<file path="src/rtl/axis_mac_vec_if.sv">
`default_nettype none
// ============================================================================
// Module   : axis_mac_vec_if
// Brief    : Operand stream in, packet-result stream out, for axis_mac_vec.
// Revision : 1.0 - initial release
// ============================================================================
interface axis_mac_vec_if #(
    parameter int LANES = 4,
    parameter int A_W   = 14,
    parameter int B_W   = 14,
    parameter int OUT_W = 28
);
    logic                   s_valid;
    logic                   s_ready;
    logic                   s_last;
    logic [LANES*A_W-1:0]   s_a;
    logic [LANES*B_W-1:0]   s_b;
    logic                   m_valid;
    logic                   m_ready;
    logic [OUT_W-1:0]       m_data;
    logic                   m_sat;

    // slave: the MAC itself; master: the operand source / result sink
    modport slave (
        input  s_valid, s_last, s_a, s_b, m_ready,
        output s_ready, m_valid, m_data, m_sat
    );

    modport master (
        output s_valid, s_last, s_a, s_b, m_ready,
        input  s_ready, m_valid, m_data, m_sat
    );
endinterface
`default_nettype wire

</file>
<file path="src/rtl/axis_mac_vec.sv">
`default_nettype none
// ============================================================================
// Module   : axis_mac_vec
// Brief    : LANES-wide signed fixed-point MAC, one rounded result per packet.
//            Define AXIS_MAC_VEC_SAT_EN to saturate (else results wrap).
// Revision : 1.0 - initial release
// ============================================================================
module axis_mac_vec #(
    parameter int LANES     = 4,
    parameter int INT_A     = 6,
    parameter int FRAC_A    = 8,
    parameter int INT_B     = 6,
    parameter int FRAC_B    = 8,
    parameter int ACC_GUARD = 8,
    parameter int OUT_INT   = 12,
    parameter int OUT_FRAC  = 16
) (
    input  logic            clock,
    input  logic            rstn,
    axis_mac_vec_if.slave   bus
);

    localparam int c_A_W   = INT_A + FRAC_A;
    localparam int c_B_W   = INT_B + FRAC_B;
    localparam int c_PW    = INT_A + INT_B + FRAC_A + FRAC_B;
    localparam int c_SW    = c_PW + $clog2(LANES);
    localparam int c_ACC_W = c_SW + ACC_GUARD;
    localparam int c_OUT_W = OUT_INT + OUT_FRAC;
    localparam int c_SH    = FRAC_A + FRAC_B - OUT_FRAC;
    // formatting width: room for the rounding carry and for the clip bounds
    localparam int c_XW    = (c_ACC_W + 1 > c_OUT_W + 1) ? c_ACC_W + 1 : c_OUT_W + 1;

    logic                       w_en;
    logic signed [c_PW-1:0]     w_prod [LANES];
    logic signed [c_PW-1:0]     r_prod [LANES];
    logic                       r_v1;
    logic                       r_l1;
    logic signed [c_SW-1:0]     w_sum;
    logic signed [c_SW-1:0]     r_sum;
    logic                       r_v2;
    logic                       r_l2;
    logic signed [c_ACC_W-1:0]  r_acc;
    logic signed [c_ACC_W-1:0]  w_acc_next;
    logic signed [c_XW-1:0]     w_fmt_in;
    logic signed [c_XW-1:0]     w_rnd;
    logic [c_OUT_W-1:0]         w_fmt;
    logic                       w_sat;
    logic                       r_m_valid;
    logic [c_OUT_W-1:0]         r_m_data;
    logic                       r_m_sat;

    // a single enable freezes the whole pipeline while a result is stuck
    assign w_en        = !r_m_valid || bus.m_ready;
    assign bus.s_ready = w_en;
    assign bus.m_valid = r_m_valid;
    assign bus.m_data  = r_m_data;
    assign bus.m_sat   = r_m_sat;

    generate
        for (genvar i = 0; i < LANES; i++) begin : g_lane
            logic signed [c_A_W-1:0] w_a;
            logic signed [c_B_W-1:0] w_b;
            assign w_a       = bus.s_a[i*c_A_W +: c_A_W];
            assign w_b       = bus.s_b[i*c_B_W +: c_B_W];
            assign w_prod[i] = c_PW'(w_a) * c_PW'(w_b);
        end
    endgenerate

    always_ff @(posedge clock or negedge rstn) begin
        if (!rstn) begin
            for (int i = 0; i < LANES; i++) begin
                r_prod[i] <= '0;
            end
            r_v1 <= 1'b0;
            r_l1 <= 1'b0;
        end else if (w_en) begin
            for (int i = 0; i < LANES; i++) begin
                r_prod[i] <= w_prod[i];
            end
            r_v1 <= bus.s_valid;
            r_l1 <= bus.s_last;
        end
    end

    always_comb begin
        w_sum = '0;
        for (int i = 0; i < LANES; i++) begin
            w_sum = w_sum + c_SW'(r_prod[i]);
        end
    end

    always_ff @(posedge clock or negedge rstn) begin
        if (!rstn) begin
            r_sum <= '0;
            r_v2  <= 1'b0;
            r_l2  <= 1'b0;
        end else if (w_en) begin
            r_sum <= w_sum;
            r_v2  <= r_v1;
            r_l2  <= r_l1;
        end
    end

    assign w_acc_next = r_acc + c_ACC_W'(r_sum);
    assign w_fmt_in   = c_XW'(w_acc_next);

    generate
        if (c_SH > 0) begin : g_round
            localparam logic signed [c_XW-1:0] c_ONE = 1;
            localparam logic signed [c_XW-1:0] c_RND = c_ONE << (c_SH - 1);
            assign w_rnd = (w_fmt_in + c_RND) >>> c_SH;
        end else begin : g_no_round
            assign w_rnd = w_fmt_in;
        end
    endgenerate

`ifdef AXIS_MAC_VEC_SAT_EN
    localparam logic signed [c_XW-1:0] c_MAX =
        {{(c_XW-c_OUT_W+1){1'b0}}, {(c_OUT_W-1){1'b1}}};
    localparam logic signed [c_XW-1:0] c_MIN =
        {{(c_XW-c_OUT_W+1){1'b1}}, {(c_OUT_W-1){1'b0}}};
    logic w_hi;
    logic w_lo;
    assign w_hi  = w_rnd > c_MAX;
    assign w_lo  = w_rnd < c_MIN;
    assign w_sat = w_hi || w_lo;
    assign w_fmt = w_hi ? c_OUT_W'(c_MAX) :
                   w_lo ? c_OUT_W'(c_MIN) : c_OUT_W'(w_rnd);
`else
    assign w_sat = 1'b0;
    assign w_fmt = c_OUT_W'(w_rnd);
`endif

    // the last beat seeds the result and clears the accumulator in one step
    always_ff @(posedge clock or negedge rstn) begin
        if (!rstn) begin
            r_acc     <= '0;
            r_m_valid <= 1'b0;
            r_m_data  <= '0;
            r_m_sat   <= 1'b0;
        end else if (w_en) begin
            if (r_v2 && r_l2) begin
                r_acc     <= '0;
                r_m_valid <= 1'b1;
                r_m_data  <= w_fmt;
                r_m_sat   <= w_sat;
            end else begin
                r_m_valid <= 1'b0;
                if (r_v2) begin
                    r_acc <= w_acc_next;
                end
            end
        end
    end

endmodule
`default_nettype wire

</file>
<file path="src/flat_wrapper.sv">
// flat-port wrapper written by rule: the top's interface ports become plain ports
module axis_mac_vec_flat 
#(
    parameter int LANES     = 4,
    parameter int INT_A     = 6,
    parameter int FRAC_A    = 8,
    parameter int INT_B     = 6,
    parameter int FRAC_B    = 8,
    parameter int ACC_GUARD = 8,
    parameter int OUT_INT   = 12,
    parameter int OUT_FRAC  = 16
)
  (clock, rstn, bus_s_valid, bus_s_last, bus_s_a, bus_s_b, bus_m_ready, bus_s_ready, bus_m_valid, bus_m_data, bus_m_sat);
  axis_mac_vec_if #(.LANES(LANES)) bus_i ();
  input  logic clock;
  input  logic rstn;
  input wire logic [$bits(bus_i.s_valid)-1:0] bus_s_valid;
  input wire logic [$bits(bus_i.s_last)-1:0] bus_s_last;
  input wire logic [$bits(bus_i.s_a)-1:0] bus_s_a;
  input wire logic [$bits(bus_i.s_b)-1:0] bus_s_b;
  input wire logic [$bits(bus_i.m_ready)-1:0] bus_m_ready;
  output wire logic [$bits(bus_i.s_ready)-1:0] bus_s_ready;
  output wire logic [$bits(bus_i.m_valid)-1:0] bus_m_valid;
  output wire logic [$bits(bus_i.m_data)-1:0] bus_m_data;
  output wire logic [$bits(bus_i.m_sat)-1:0] bus_m_sat;
  assign bus_i.s_valid = bus_s_valid;
  assign bus_i.s_last = bus_s_last;
  assign bus_i.s_a = bus_s_a;
  assign bus_i.s_b = bus_s_b;
  assign bus_i.m_ready = bus_m_ready;
  assign bus_s_ready = bus_i.s_ready;
  assign bus_m_valid = bus_i.m_valid;
  assign bus_m_data = bus_i.m_data;
  assign bus_m_sat = bus_i.m_sat;
  axis_mac_vec #(.LANES(LANES), .INT_A(INT_A), .FRAC_A(FRAC_A), .INT_B(INT_B), .FRAC_B(FRAC_B), .ACC_GUARD(ACC_GUARD), .OUT_INT(OUT_INT), .OUT_FRAC(OUT_FRAC)) u_core (.clock(clock), .rstn(rstn), .bus(bus_i));
endmodule
</file>
<file path="config.mk">
export PLATFORM = ihp-sg13g2
export DESIGN_NAME = axis_mac_vec_flat
export DESIGN_NICKNAME = d
export VERILOG_FILES = /design/src/rtl/axis_mac_vec_if.sv /design/src/rtl/axis_mac_vec.sv /design/src/flat_wrapper.sv
export SDC_FILE = /design/constraint.sdc
export NUM_CORES = 2
export LEC_CHECK = 0
export BUFFER_PORTS_ARGS = -buffer_cell sg13g2_buf_4
export CAP_MARGIN = 20
export CELL_PAD_IN_SITES_DETAIL_PLACEMENT = 1
export CELL_PAD_IN_SITES_GLOBAL_PLACEMENT = 1
export CORE_MARGIN = 24
export CORE_UTILIZATION = 51
export CTS_BUF_LIST = sg13g2_buf_4 sg13g2_buf_8
export DETAILED_ROUTE_END_ITERATION = 8
export PLACE_DENSITY_LB_ADDON = 0.1
export SLEW_MARGIN = 10
export SYNTH_ARGS = -nofsm -noshare
export SYNTH_HDL_FRONTEND = slang
export SYNTH_SLANG_ARGS = --single-unit
</file>
<file path="constraint.sdc">
create_clock -name clock -period 7.3 [get_ports clock]
set_input_delay 1.46 -clock clock [delete_from_list [all_inputs] [get_ports clock]]
set_output_delay 1.46 -clock clock [all_outputs]
set_load 0.005 [all_outputs]
</file>
<file path="ihp-sg13g2_excerpts/config.mk">
# Excerpt of ihp-sg13g2/config.mk
# A value set with ?= is a default, which the design's own settings replace.
export DONT_USE_CELLS += \
sg13g2_lgcp_1 \
sg13g2_sighold \
sg13g2_slgcp_1 \
sg13g2_dfrbp_2
export IO_PLACER_V ?= Metal2
export IO_PLACER_H ?= Metal3
export MIN_ROUTING_LAYER    ?= Metal2
export MAX_ROUTING_LAYER    ?= Metal5
</file>
<file path="ihp-sg13g2_excerpts/tech.lef">
# Excerpt of ihp-sg13g2/lef/sg13g2_tech.lef
LAYER Metal2
  TYPE ROUTING ;
  DIRECTION VERTICAL ;
  PITCH 0.48 ;
  WIDTH 0.20 ;
END Metal2
LAYER Metal3
  TYPE ROUTING ;
  DIRECTION HORIZONTAL ;
  PITCH 0.42 ;
  WIDTH 0.20 ;
END Metal3
LAYER Metal4
  TYPE ROUTING ;
  DIRECTION VERTICAL ;
  PITCH 0.48 ;
  WIDTH 0.20 ;
END Metal4
LAYER Metal5
  TYPE ROUTING ;
  DIRECTION HORIZONTAL ;
  PITCH 0.42 ;
  WIDTH 0.20 ;
END Metal5
# Excerpt of ihp-sg13g2/lef/sg13g2_stdcell.lef
SITE CoreSite
  CLASS CORE ;
  SIZE 0.48 BY 3.78 ;
END CoreSite
</file>
<file path="ihp-sg13g2_excerpts/setRC.tcl">
# Excerpt of ihp-sg13g2/setRC.tcl
# kohm/um and pF/um, for estimates until the routed wires are extracted.
set_layer_rc -layer Metal2 -resistance 2.53519E-03 -capacitance 1.69121E-04
set_layer_rc -layer Metal3 -resistance 1.54329E-03 -capacitance 1.82832E-04
set_layer_rc -layer Metal4 -resistance 6.31424E-04 -capacitance 1.66454E-04
set_layer_rc -layer Metal5 -resistance 6.84051E-04 -capacitance 8.57431E-05
set_wire_rc -signal -resistance 2.07259E-03 -capacitance 1.73072E-04
set_wire_rc -clock -resistance 2.48603E-03 -capacitance 1.44812E-04
</file>
<file path="ihp-sg13g2_excerpts/cells.lib">
/* An excerpt, not the whole library; the values are those that the flow read. It holds, for a
   selection of cell families, the type with the most total area after synthesis. It also covers
   part of the worst setup path after synthesis. Some of that path's arcs have their delay table,
   with only the index points near the path's slews and loads. Where several tables fit an arc's
   edges, the slowest sets its delay; tables that set no delay on this path are left out. Further
   tables are examples, with their first few index points only. Other cells, attributes and tables
   are omitted. */
/* ihp-sg13g2/lib/sg13g2_stdcell_typ_1p20V_25C.lib */
library (sg13g2_stdcell_typ_1p20V_25C) {
  delay_model : table_lookup;
  capacitive_load_unit (1,pf);
  leakage_power_unit : "1pW";
  time_unit : "1ns";
  voltage_unit : "1V";
  input_threshold_pct_fall : 50;
  input_threshold_pct_rise : 50;
  nom_temperature : 25;
  nom_voltage : 1.2;
  output_threshold_pct_fall : 50;
  output_threshold_pct_rise : 50;
  slew_lower_threshold_pct_fall : 20;
  slew_lower_threshold_pct_rise : 20;
  slew_upper_threshold_pct_fall : 80;
  slew_upper_threshold_pct_rise : 80;
  operating_conditions (sg13g2_stdcell_typ_1p20V_25C) {
    process : 1;
    temperature : 25;
    voltage : 1.2;
  }
  power_lut_template (POWER_7x7ds1) {
    variable_1 : input_transition_time;
    variable_2 : total_output_net_capacitance;
  }
  lu_table_template (TIMING_DELAY_7x7ds1) {
    variable_1 : input_net_transition;
    variable_2 : total_output_net_capacitance;
  }
  cell (sg13g2_a21oi_1) {
    area : 9.072;
    cell_leakage_power : 114.477;
    pin (Y) {
      direction : "output";
      function : "!((A1*A2)+B1)";
    }
    pin (A1) {
      direction : "input";
      capacitance : 0.00301392;
      rise_capacitance : 0.00298592;
      fall_capacitance : 0.00304192;
    }
    pin (A2) {
      direction : "input";
      capacitance : 0.00304949;
      rise_capacitance : 0.00309582;
      fall_capacitance : 0.00300316;
    }
    pin (B1) {
      direction : "input";
      capacitance : 0.00287829;
      rise_capacitance : 0.0029488;
      fall_capacitance : 0.00280779;
    }
  }
  cell (sg13g2_a221oi_1) {
    area : 14.5152;
    pin (Y) {
      direction : "output";
      function : "!((A1*A2)+(B1*B2)+C1)";
      timing () {
        related_pin : "B1";
        timing_sense : negative_unate;
        timing_type : combinational;
        when : "(A1 * !A2 * B2 * !C1)";
        cell_rise (TIMING_DELAY_7x7ds1) {
          index_1 ("0.0186, 0.0966");
          index_2 ("0.001, 0.0234");
          values ( \
            "0.0954356, 0.296232", \
            "0.122105, 0.32595" \
          );
        }
      }
    }
    pin (A1) {
      direction : "input";
      capacitance : 0.00296655;
      rise_capacitance : 0.00294125;
      fall_capacitance : 0.00299185;
    }
    pin (A2) {
      direction : "input";
      capacitance : 0.00300247;
      rise_capacitance : 0.00305076;
      fall_capacitance : 0.00295419;
    }
    pin (B1) {
      direction : "input";
      capacitance : 0.00292453;
      rise_capacitance : 0.00291621;
      fall_capacitance : 0.00293285;
    }
    pin (B2) {
      direction : "input";
      capacitance : 0.00302059;
      rise_capacitance : 0.00308525;
      fall_capacitance : 0.00295594;
    }
    pin (C1) {
      direction : "input";
      capacitance : 0.0028559;
      rise_capacitance : 0.00293337;
      fall_capacitance : 0.00277843;
    }
  }
  cell (sg13g2_buf_16) {
    area : 45.36;
    pin (X) {
      direction : "output";
      function : "A";
      timing () {
        related_pin : "A";
        timing_sense : positive_unate;
        timing_type : combinational;
        cell_rise (TIMING_DELAY_7x7ds1) {
          index_1 ("0.0186, 0.0966");
          index_2 ("0.001, 0.3744");
          values ( \
            "0.0559696, 0.129942", \
            "0.09361, 0.168776" \
          );
        }
      }
    }
    pin (A) {
      direction : "input";
      capacitance : 0.0170499;
      rise_capacitance : 0.0173358;
      fall_capacitance : 0.016764;
    }
  }
  cell (sg13g2_dfrbpq_1) {
    area : 48.9888;
    cell_leakage_power : 510.516;
    pin (Q) {
      direction : "output";
      function : "IQ";
    }
    pin (CLK) {
      direction : "input";
      capacitance : 0.00276968;
      rise_capacitance : 0.00296935;
      fall_capacitance : 0.00253673;
    }
    pin (D) {
      direction : "input";
      capacitance : 0.00141962;
      rise_capacitance : 0.00140953;
      fall_capacitance : 0.00142972;
    }
    pin (RESET_B) {
      direction : "input";
      capacitance : 0.00508666;
      rise_capacitance : 0.00509659;
      fall_capacitance : 0.00507838;
    }
    ff (IQ,IQN) {
      clear : "RESET_B'";
      clocked_on : "CLK";
      next_state : "D";
    }
  }
  cell (sg13g2_nand2_1) {
    area : 7.2576;
    cell_leakage_power : 81.2456;
    pin (Y) {
      direction : "output";
      function : "!(A*B)";
      internal_power () {
        related_pin : "B";
        rise_power (POWER_7x7ds1) {
          index_1 ("0.0186, 0.0966");
          index_2 ("0.001, 0.0234, 0.039");
          values ( \
            "0.00191815, 0.00206323, 0.00203896", \
            "0.00176814, 0.00192937, 0.00193448" \
          );
        }
      }
    }
    pin (A) {
      direction : "input";
      capacitance : 0.00288593;
      rise_capacitance : 0.00292764;
      fall_capacitance : 0.00284422;
    }
    pin (B) {
      direction : "input";
      capacitance : 0.00297812;
      rise_capacitance : 0.00309603;
      fall_capacitance : 0.0028602;
    }
  }
  cell (sg13g2_nand4_1) {
    area : 10.8864;
    pin (Y) {
      direction : "output";
      function : "!(A*B*C*D)";
      timing () {
        related_pin : "D";
        timing_sense : negative_unate;
        timing_type : combinational;
        cell_fall (TIMING_DELAY_7x7ds1) {
          index_1 ("0.0186, 0.0966");
          index_2 ("0.001, 0.0234");
          values ( \
            "0.0829563, 0.26089", \
            "0.108794, 0.289985" \
          );
        }
      }
    }
    pin (A) {
      direction : "input";
      capacitance : 0.00287103;
      rise_capacitance : 0.00290247;
      fall_capacitance : 0.00283958;
    }
    pin (B) {
      direction : "input";
      capacitance : 0.00301034;
      rise_capacitance : 0.00310698;
      fall_capacitance : 0.00291369;
    }
    pin (C) {
      direction : "input";
      capacitance : 0.00302907;
      rise_capacitance : 0.00313842;
      fall_capacitance : 0.00291972;
    }
    pin (D) {
      direction : "input";
      capacitance : 0.00299934;
      rise_capacitance : 0.00312127;
      fall_capacitance : 0.00287742;
    }
  }
  cell (sg13g2_o21ai_1) {
    area : 9.072;
    cell_leakage_power : 126.64;
    pin (Y) {
      direction : "output";
      function : "!((A1+A2)*B1)";
      timing () {
        related_pin : "B1";
        timing_sense : negative_unate;
        timing_type : combinational;
        when : "(!A1 * A2)";
        cell_fall (TIMING_DELAY_7x7ds1) {
          index_1 ("0.0186, 0.0966");
          index_2 ("0.001, 0.0234, 0.039");
          values ( \
            "0.0305325, 0.125421, 0.189685", \
            "0.0513187, 0.164905, 0.230136" \
          );
        }
      }
    }
    pin (A1) {
      direction : "input";
      capacitance : 0.00337155;
      rise_capacitance : 0.00346418;
      fall_capacitance : 0.00327892;
    }
    pin (A2) {
      direction : "input";
      capacitance : 0.0033406;
      rise_capacitance : 0.00352754;
      fall_capacitance : 0.00315366;
    }
    pin (B1) {
      direction : "input";
      capacitance : 0.00320963;
      rise_capacitance : 0.00329962;
      fall_capacitance : 0.00311964;
    }
  }
  cell (sg13g2_or2_1) {
    area : 9.072;
    pin (X) {
      direction : "output";
      function : "(A+B)";
      timing () {
        related_pin : "A";
        timing_sense : positive_unate;
        timing_type : combinational;
        cell_fall (TIMING_DELAY_7x7ds1) {
          index_1 ("0.0186, 0.0966");
          index_2 ("0.001, 0.0234");
          values ( \
            "0.0927283, 0.157376", \
            "0.122088, 0.187558" \
          );
        }
      }
    }
    pin (A) {
      direction : "input";
      capacitance : 0.00246875;
      rise_capacitance : 0.0024593;
      fall_capacitance : 0.00247819;
    }
    pin (B) {
      direction : "input";
      capacitance : 0.00229712;
      rise_capacitance : 0.00234896;
      fall_capacitance : 0.00224527;
    }
  }
  cell (sg13g2_xnor2_1) {
    area : 14.5152;
    cell_leakage_power : 194.767;
    pin (Y) {
      direction : "output";
      function : "!(A^B)";
      timing () {
        related_pin : "B";
        timing_sense : positive_unate;
        timing_type : combinational;
        when : "A";
        cell_rise (TIMING_DELAY_7x7ds1) {
          index_1 ("0.0186, 0.0966, 0.174");
          index_2 ("0.001, 0.0234");
          values ( \
            "0.0680719, 0.134896", \
            "0.100331, 0.168662", \
            "0.121679, 0.190904" \
          );
        }
      }
      internal_power () {
        related_pin : "B";
        rise_power (POWER_7x7ds1) {
          index_1 ("0.0186, 0.0966");
          index_2 ("0.001, 0.0234, 0.039");
          values ( \
            "0.00795466, 0.0079216, 0.00774113", \
            "0.00761747, 0.00777512, 0.00773681" \
          );
        }
      }
    }
    pin (A) {
      direction : "input";
      capacitance : 0.00562179;
      rise_capacitance : 0.00565498;
      fall_capacitance : 0.0055886;
    }
    pin (B) {
      direction : "input";
      capacitance : 0.00508831;
      rise_capacitance : 0.00510961;
      fall_capacitance : 0.00506701;
    }
  }
}
</file>
-- Word-level counts from Yosys, hierarchy flattened
Cells that the tools add are included.
- register bits after elaboration: 213
- output and inout bits: 31
- logic and storage cells: 29
- add/sub/neg operators: 4
- $mul: 4
- mux-type cells: 3
- reductions and logical operators: 6
- operator list (cell ; number):
    $mul A14 B14 Y28 ; 4
    $mux W38 ; 2
    $add A38 B30 Y38 ; 1
    $add A29 B28 Y30 ; 1
    $add A30 B28 Y30 ; 1
    $add A28 B28 Y29 ; 1
    $reduce_and A2 Y1 ; 2
    $reduce_bool A2 Y1 ; 1
    $logic_and A1 B1 Y1 ; 1
    $logic_not A1 Y1 ; 1
    $logic_or A1 B1 Y1 ; 1
    $mux W1 ; 1

-- Depth between registers and ports, before layout
- depth after elaboration: 3
- mapped depth: 43
- depth with buffers taken out: 31

-- Worst setup path after synthesis
OpenSTA, ideal clock, no wires.
- kind: input port to flip-flop
- from: in bus_s_a[3]
- to: reg u_core.r_prod[111] (netlist name)
- library setup time: 131 ps
- arrival time: 5710 ps
- data required time: 7169 ps
- path slack: 1459 ps
- stages: 42
- cell sequence: buf_8 > buf_16 > nand4_1 > o21ai_1 > buf_2 > xnor2_1 > xnor2_1 > buf_2 > a21o_1 > buf_2 > o21ai_1 > a221oi_1 > xor2_1 > and2_1 > a221oi_1 > buf_2 > nand2b_2 > a221oi_1 > (+6 left out) > a221oi_1 > buf_2 > nand2_1 > a21o_1 > buf_4 > a21o_1 > buf_4 > a21o_1 > o21ai_1 > o21ai_1 > o21ai_1 > buf_4 > or2_1 > a21oi_2 > or2_1 > a221oi_1 > xnor2_1 > a21oi_1
- longest elaborated chain between the ends: 1
- RTL lines (what ; line ; text):
    from (decl) ; flat_wrapper.sv:19 ; input wire logic [$bits(bus_i.s_a)-1:0] bus_s_a;
    $mul A14 B14 Y28 ; axis_mac_vec.sv:65 ; assign w_prod[i] = c_PW'(w_a) * c_PW'(w_b);
    to (signal, indexed assignment) ; axis_mac_vec.sv:78 ; r_prod[i] <= w_prod[i];
    to (decl) ; axis_mac_vec.sv:35 ; logic signed [c_PW-1:0] r_prod [LANES];
Every way passes these cells.
A chain may end at the register's enable or synchronous reset.

-- Final worst setup path
- from: in bus_s_a[4]
- to: reg u_core.r_prod[111] (netlist name)
The elaborated chain is that of the path after synthesis.

-- Cells and area after synthesis, for the excerpt's cell types
- cells by type (cell type ; number ; total area (um^2)):
    xnor2_1 ; 1409 ; 20451.9
    nand2_1 ; 1444 ; 10480.0
    dfrbpq_1 ; 201 ; 9846.7
    o21ai_1 ; 969 ; 8790.8
    a21oi_1 ; 643 ; 5833.3
    or2_1 ; 191 ; 1732.8
    a221oi_1 ; 95 ; 1378.9
    nand4_1 ; 117 ; 1273.7
    buf_16 ; 11 ; 499.0
    other types (31) ; 4144 ; 40497.0
    total ; 9224 ; 100784.1

-- Worst setup path after synthesis, arc by arc
OpenSTA, ideal clock, no wires.
- kind: input port to flip-flop
- arrival at the input port: 1.4600 ns
- arc by arc (cell type ; arc ; transitions ; input transition (ns) ; load (pF) ; cell delay (ns)):
    buf_8 ; A to X ; rise to rise ; 0.0000 ; 0.0234 ; 0.0556
    buf_16 ; A to X ; rise to rise ; 0.0243 ; 0.0449 ; 0.0674
    nand4_1 ; D to Y ; rise to fall ; 0.0254 ; 0.0031 ; 0.1021
    o21ai_1 ; B1 to Y ; fall to rise ; 0.0752 ; 0.0027 ; 0.0503
    buf_2 ; A to X ; rise to rise ; 0.0694 ; 0.0123 ; 0.0979
    xnor2_1 ; A to Y ; rise to rise ; 0.0388 ; 0.0051 ; 0.0934
    xnor2_1 ; B to Y ; rise to rise ; 0.0839 ; 0.0027 ; 0.1001
    buf_2 ; A to X ; rise to rise ; 0.0636 ; 0.0193 ; 0.1059
    a21o_1 ; B1 to X ; rise to rise ; 0.0519 ; 0.0027 ; 0.0724
    buf_2 ; A to X ; rise to rise ; 0.0284 ; 0.0094 ; 0.0736
    o21ai_1 ; B1 to Y ; rise to fall ; 0.0316 ; 0.0090 ; 0.0689
    a221oi_1 ; A1 to Y ; fall to rise ; 0.0765 ; 0.0115 ; 0.2223
    (+18 left out) ; n/a ; n/a ; n/a ; n/a ; n/a
    buf_4 ; A to X ; fall to fall ; 0.0295 ; 0.0115 ; 0.0750
    a21o_1 ; A2 to X ; fall to fall ; 0.0244 ; 0.0031 ; 0.1090
    o21ai_1 ; B1 to Y ; fall to rise ; 0.0280 ; 0.0092 ; 0.0583
    o21ai_1 ; A2 to Y ; rise to fall ; 0.1294 ; 0.0089 ; 0.1076
    o21ai_1 ; A1 to Y ; fall to rise ; 0.0757 ; 0.0039 ; 0.1081
    buf_4 ; A to X ; rise to rise ; 0.0788 ; 0.0138 ; 0.1136
    or2_1 ; A to X ; rise to rise ; 0.0337 ; 0.0094 ; 0.0882
    a21oi_2 ; A2 to Y ; rise to fall ; 0.0520 ; 0.0025 ; 0.0560
    or2_1 ; A to X ; fall to fall ; 0.0341 ; 0.0029 ; 0.1042
    a221oi_1 ; B1 to Y ; fall to rise ; 0.0284 ; 0.0056 ; 0.1406
    xnor2_1 ; A to Y ; rise to rise ; 0.1413 ; 0.0031 ; 0.1227
    a21oi_1 ; A2 to Y ; rise to fall ; 0.0679 ; 0.0014 ; 0.0638
- arrival time: 5.7100 ns
- data required time: 7.1691 ns
- path slack: 1.4592 ns

==> metrics.md <==
| Metric | Value |
|---|---|
| Share of the yosys chip area belonging to registers | `0.09770` |
| Via count | `55,060` |
| CTS tree | `done` |
| Number of global-route vias before repair | `55,750` |
| Part of the cycle the worst path needs | `0.9019` |
| Register area | `9847 µm²` |
| CTS Root Cell | `buf_8` |
| 1st-pass router iterations | `5` |
| Worst skew pair latency | `280 ps` |
| Antenna-violating nets left | `0` |
| Initial Utilization | `0.5172` |
| Endpoints failing hold | `0` |
| Die Footprint | `242,600 µm²` |
| Worst-Margin Slew | `609.3 ps` |
| Crit path kind | `input port to flip-flop` |
| DRT Wirelength | `222,300 µm` |
| Pins over their fanout limit | `0` |
| Filler cells | `15,440` |
| Ys flop type | `dfrbpq_1` |
| Layout Skew | `9.926 ps` |
| Distinct cells, synth | `40` |
| Synth-to-layout area growth | `-5.121%` |
| Largest net degree at the start of global routing | `9` |
| Seq cells post-synth | `201` |
| CP startpoint kind | `input port` |
| Worst-path fanout max | `8` |
| Tightest Hold Check Type | `flip-flop to flip-flop` |
| Max-cap violation count | `0` |
| CP required | `7450 ps` |
| Slowest-stage cell, CP | `a221oi_1` |
| Core area | `194,900 µm²` |
| Die Ht | `492.6 µm` |
| Post-Syn Instances | `9,224` |
| Post_cts resized | `0` |
| Postcts setup bufs | `0` |
| Proportion of layout cells with a drive suffix above 1 | `0.02560` |
| Fmax | `151.9 MHz` |
| RePlAce Congestion | `0.4909` |
| Total grt overflow | `0` |
| Net count, final | `8,866` |
| Arrival time of the worst setup path | `6740 ps` |
| Max incr delay on CP | `300 ps` |
| Syn nets | `9,341` |
| Die X | `492.6 µm` |
| Slew HR | `0.7570` |
| Post-layout min period | `6584 ps` |
| Via density | `6.292` |
| Leading cell types in the layout, fill and taps excluded | `nand2_1, xnor2_1, o21ai_1` |
| Syn avg cell area | `10.93 µm²` |
| Critical Path End Type | `flip-flop` |
| Multi-input gate area | `77,530 µm²` |
| I/O pins | `148` |
| Post-Route Setup TNS | `0 ps` |
| Hold Buf Count CTS | `0` |
| Syn Std Cell Area | `100,800 µm²` |
| Cell mode on critical path | `a221oi_1` |
| Final Setup Violations | `0` |
| Drc violations | `0` |
| Rows | `116` |
| Htree depth | `2` |
| DPL Wire Length | `191,100 µm` |
| Ant. Diodes | `0` |
| RSZ-0062 raised after global routing | `no` |
| Most common cell after layout, fill and taps aside | `nand2_1` |
| # port buffers | `146` |
| Clock tree buffer depth | `3` |
| Worst-path clk slew | `30 ps` |
| Tap cells | `0` |
| Clock Sinks | `201` |
| Max Slew Vio Count | `0` |
| Wirelength per Cell | `25.40 µm` |
| GRT Overall Usage | `0.1139` |
| TritonCTS Buffers | `31` |
| Yosys Warn Count | `1` |
| Initial antenna violation count | `0` |
| Outcome | `complete, no violations` |
| First-pass GRT wire length | `353,100 µm` |
| First DRT Iteration DRCs | `2,782` |
## metal layers
metal   vias up  wire [µm]  track usage
Metal1    28930          -            -
Metal2    25220     121200       0.2847
Metal3      915      95640       0.1797
Metal4        2       5409    0.0009545
Metal5        -          8            0
## through the flow
step             util  std cells  hold slack, ps  cell area [µm²]  worst slack (ps)
6_report       0.4907       8751           283.4            95630             716.4
5_1_grt        0.4907       8751           300.0            95630             225.8
4_1_cts        0.4907       8751           288.0            95630             801.0
3_5_place_dp   0.4866       8716           278.4            94830             504.7
3_3_place_gp   0.4866       8716           272.1            94830             695.8
2_1_floorplan       -       9224           262.3           100800              1459
## worst paths after layout
kind | endpoint | cells after the start | startpoint | slack (ps)
min in group asynchronous | u_core.bus.m_data[6]$_DFFE_PN0P_ | 1 | rstn | 1380
setup reg to reg | u_core.r_sum[25]$_DFFE_PN0P_ | 31 | u_core.r_prod[57]$_DFFE_PN0P_ | 1520
hold reg to reg | u_core.bus.m_data[20]$_DFFE_PN0P_ | 2 | u_core.bus.m_data[20]$_DFFE_PN0P_ | 280
hold / removal | u_core.bus.m_data[20]$_DFFE_PN0P_ | 2 | u_core.bus.m_data[20]$_DFFE_PN0P_ | 280
setup / recovery | u_core.r_prod[111]$_DFFE_PN0P_ | 34 | bus_s_a[4] | 720
max in group asynchronous | u_core.r_prod[95]$_DFFE_PN0P_ | 7 | rstn | 4410
## cells in the mapped netlist (18+ instances only)
| master | n | area (µm²) |
|---|---|---|
| nor3_1 | 129 | 1170 |
| nor2_1 | 766 | 5559 |
| a21oi_1 | 643 | 5833 |
| nor4_1 | 19 | 206.8 |
| or2_1 | 191 | 1733 |
| and2_1 | 226 | 2050 |
| nor2b_1 | 153 | 1388 |
| buf_8 | 102 | 2406 |
| mux2_1 | 36 | 653.2 |
| xnor2_1 | 1409 | 20450 |
| and3_1 | 39 | 495.3 |
| nand2_1 | 1444 | 10480 |
| buf_1 | 740 | 5371 |
| nand3b_1 | 27 | 342.9 |
| o21ai_1 | 969 | 8791 |
| dfrbpq_1 | 201 | 9847 |
| buf_4 | 124 | 1800 |
| xor2_1 | 424 | 6154 |
| or3_1 | 33 | 419.1 |
| a221oi_1 | 95 | 1379 |
| nand3_1 | 180 | 1633 |
| buf_2 | 200 | 1814 |
| nand2b_1 | 205 | 1860 |
| and4_1 | 18 | 261.3 |
| nand4_1 | 117 | 1274 |
| a22oi_1 | 202 | 2191 |
| a21o_1 | 196 | 2489 |
| inv_1 | 278 | 1513 |
## critical path, delay by kind of cell
family,cells,cell delay (ps)
AO/OA/AOI/OAI,21,3440
XOR/XNOR,2,330
buffers and inverters,3,440
AND/OR/NAND/NOR,8,1050
## layout make-up
type                       instances  area share
tie                                1  0.00007589
clock inverter                     2   0.0002467
multi-input combinational       7567      0.8108
inverter                         278     0.01582
timing repair buffer             669     0.06197
clock buffer                      33    0.008139
sequential                       201      0.1030
## sequential cells by signal, indices dropped and copies added (netlist names)
register	cells
u_core.r_prod	112
u_core.bus.m_data	28
u_core.r_acc	28
u_core.r_sum	28
u_core.bus.m_valid	1
u_core.r_l1	1
u_core.r_l2	1
u_core.r_v1	1
u_core.r_v2	1
## cell families after synthesis
group,share of synthesized area
muxes,0.007237
AOI/OAI and AO/OA,0.2070
buffers and inverters,0.1330
DFF,0.09770
xor gates and xnor gates,0.2640
other,0.00007201
and+or+nand+nor,0.2911
Power is not shown: default switching activity piles up to over one toggle a cycle in this logic, so the estimate is an artifact.
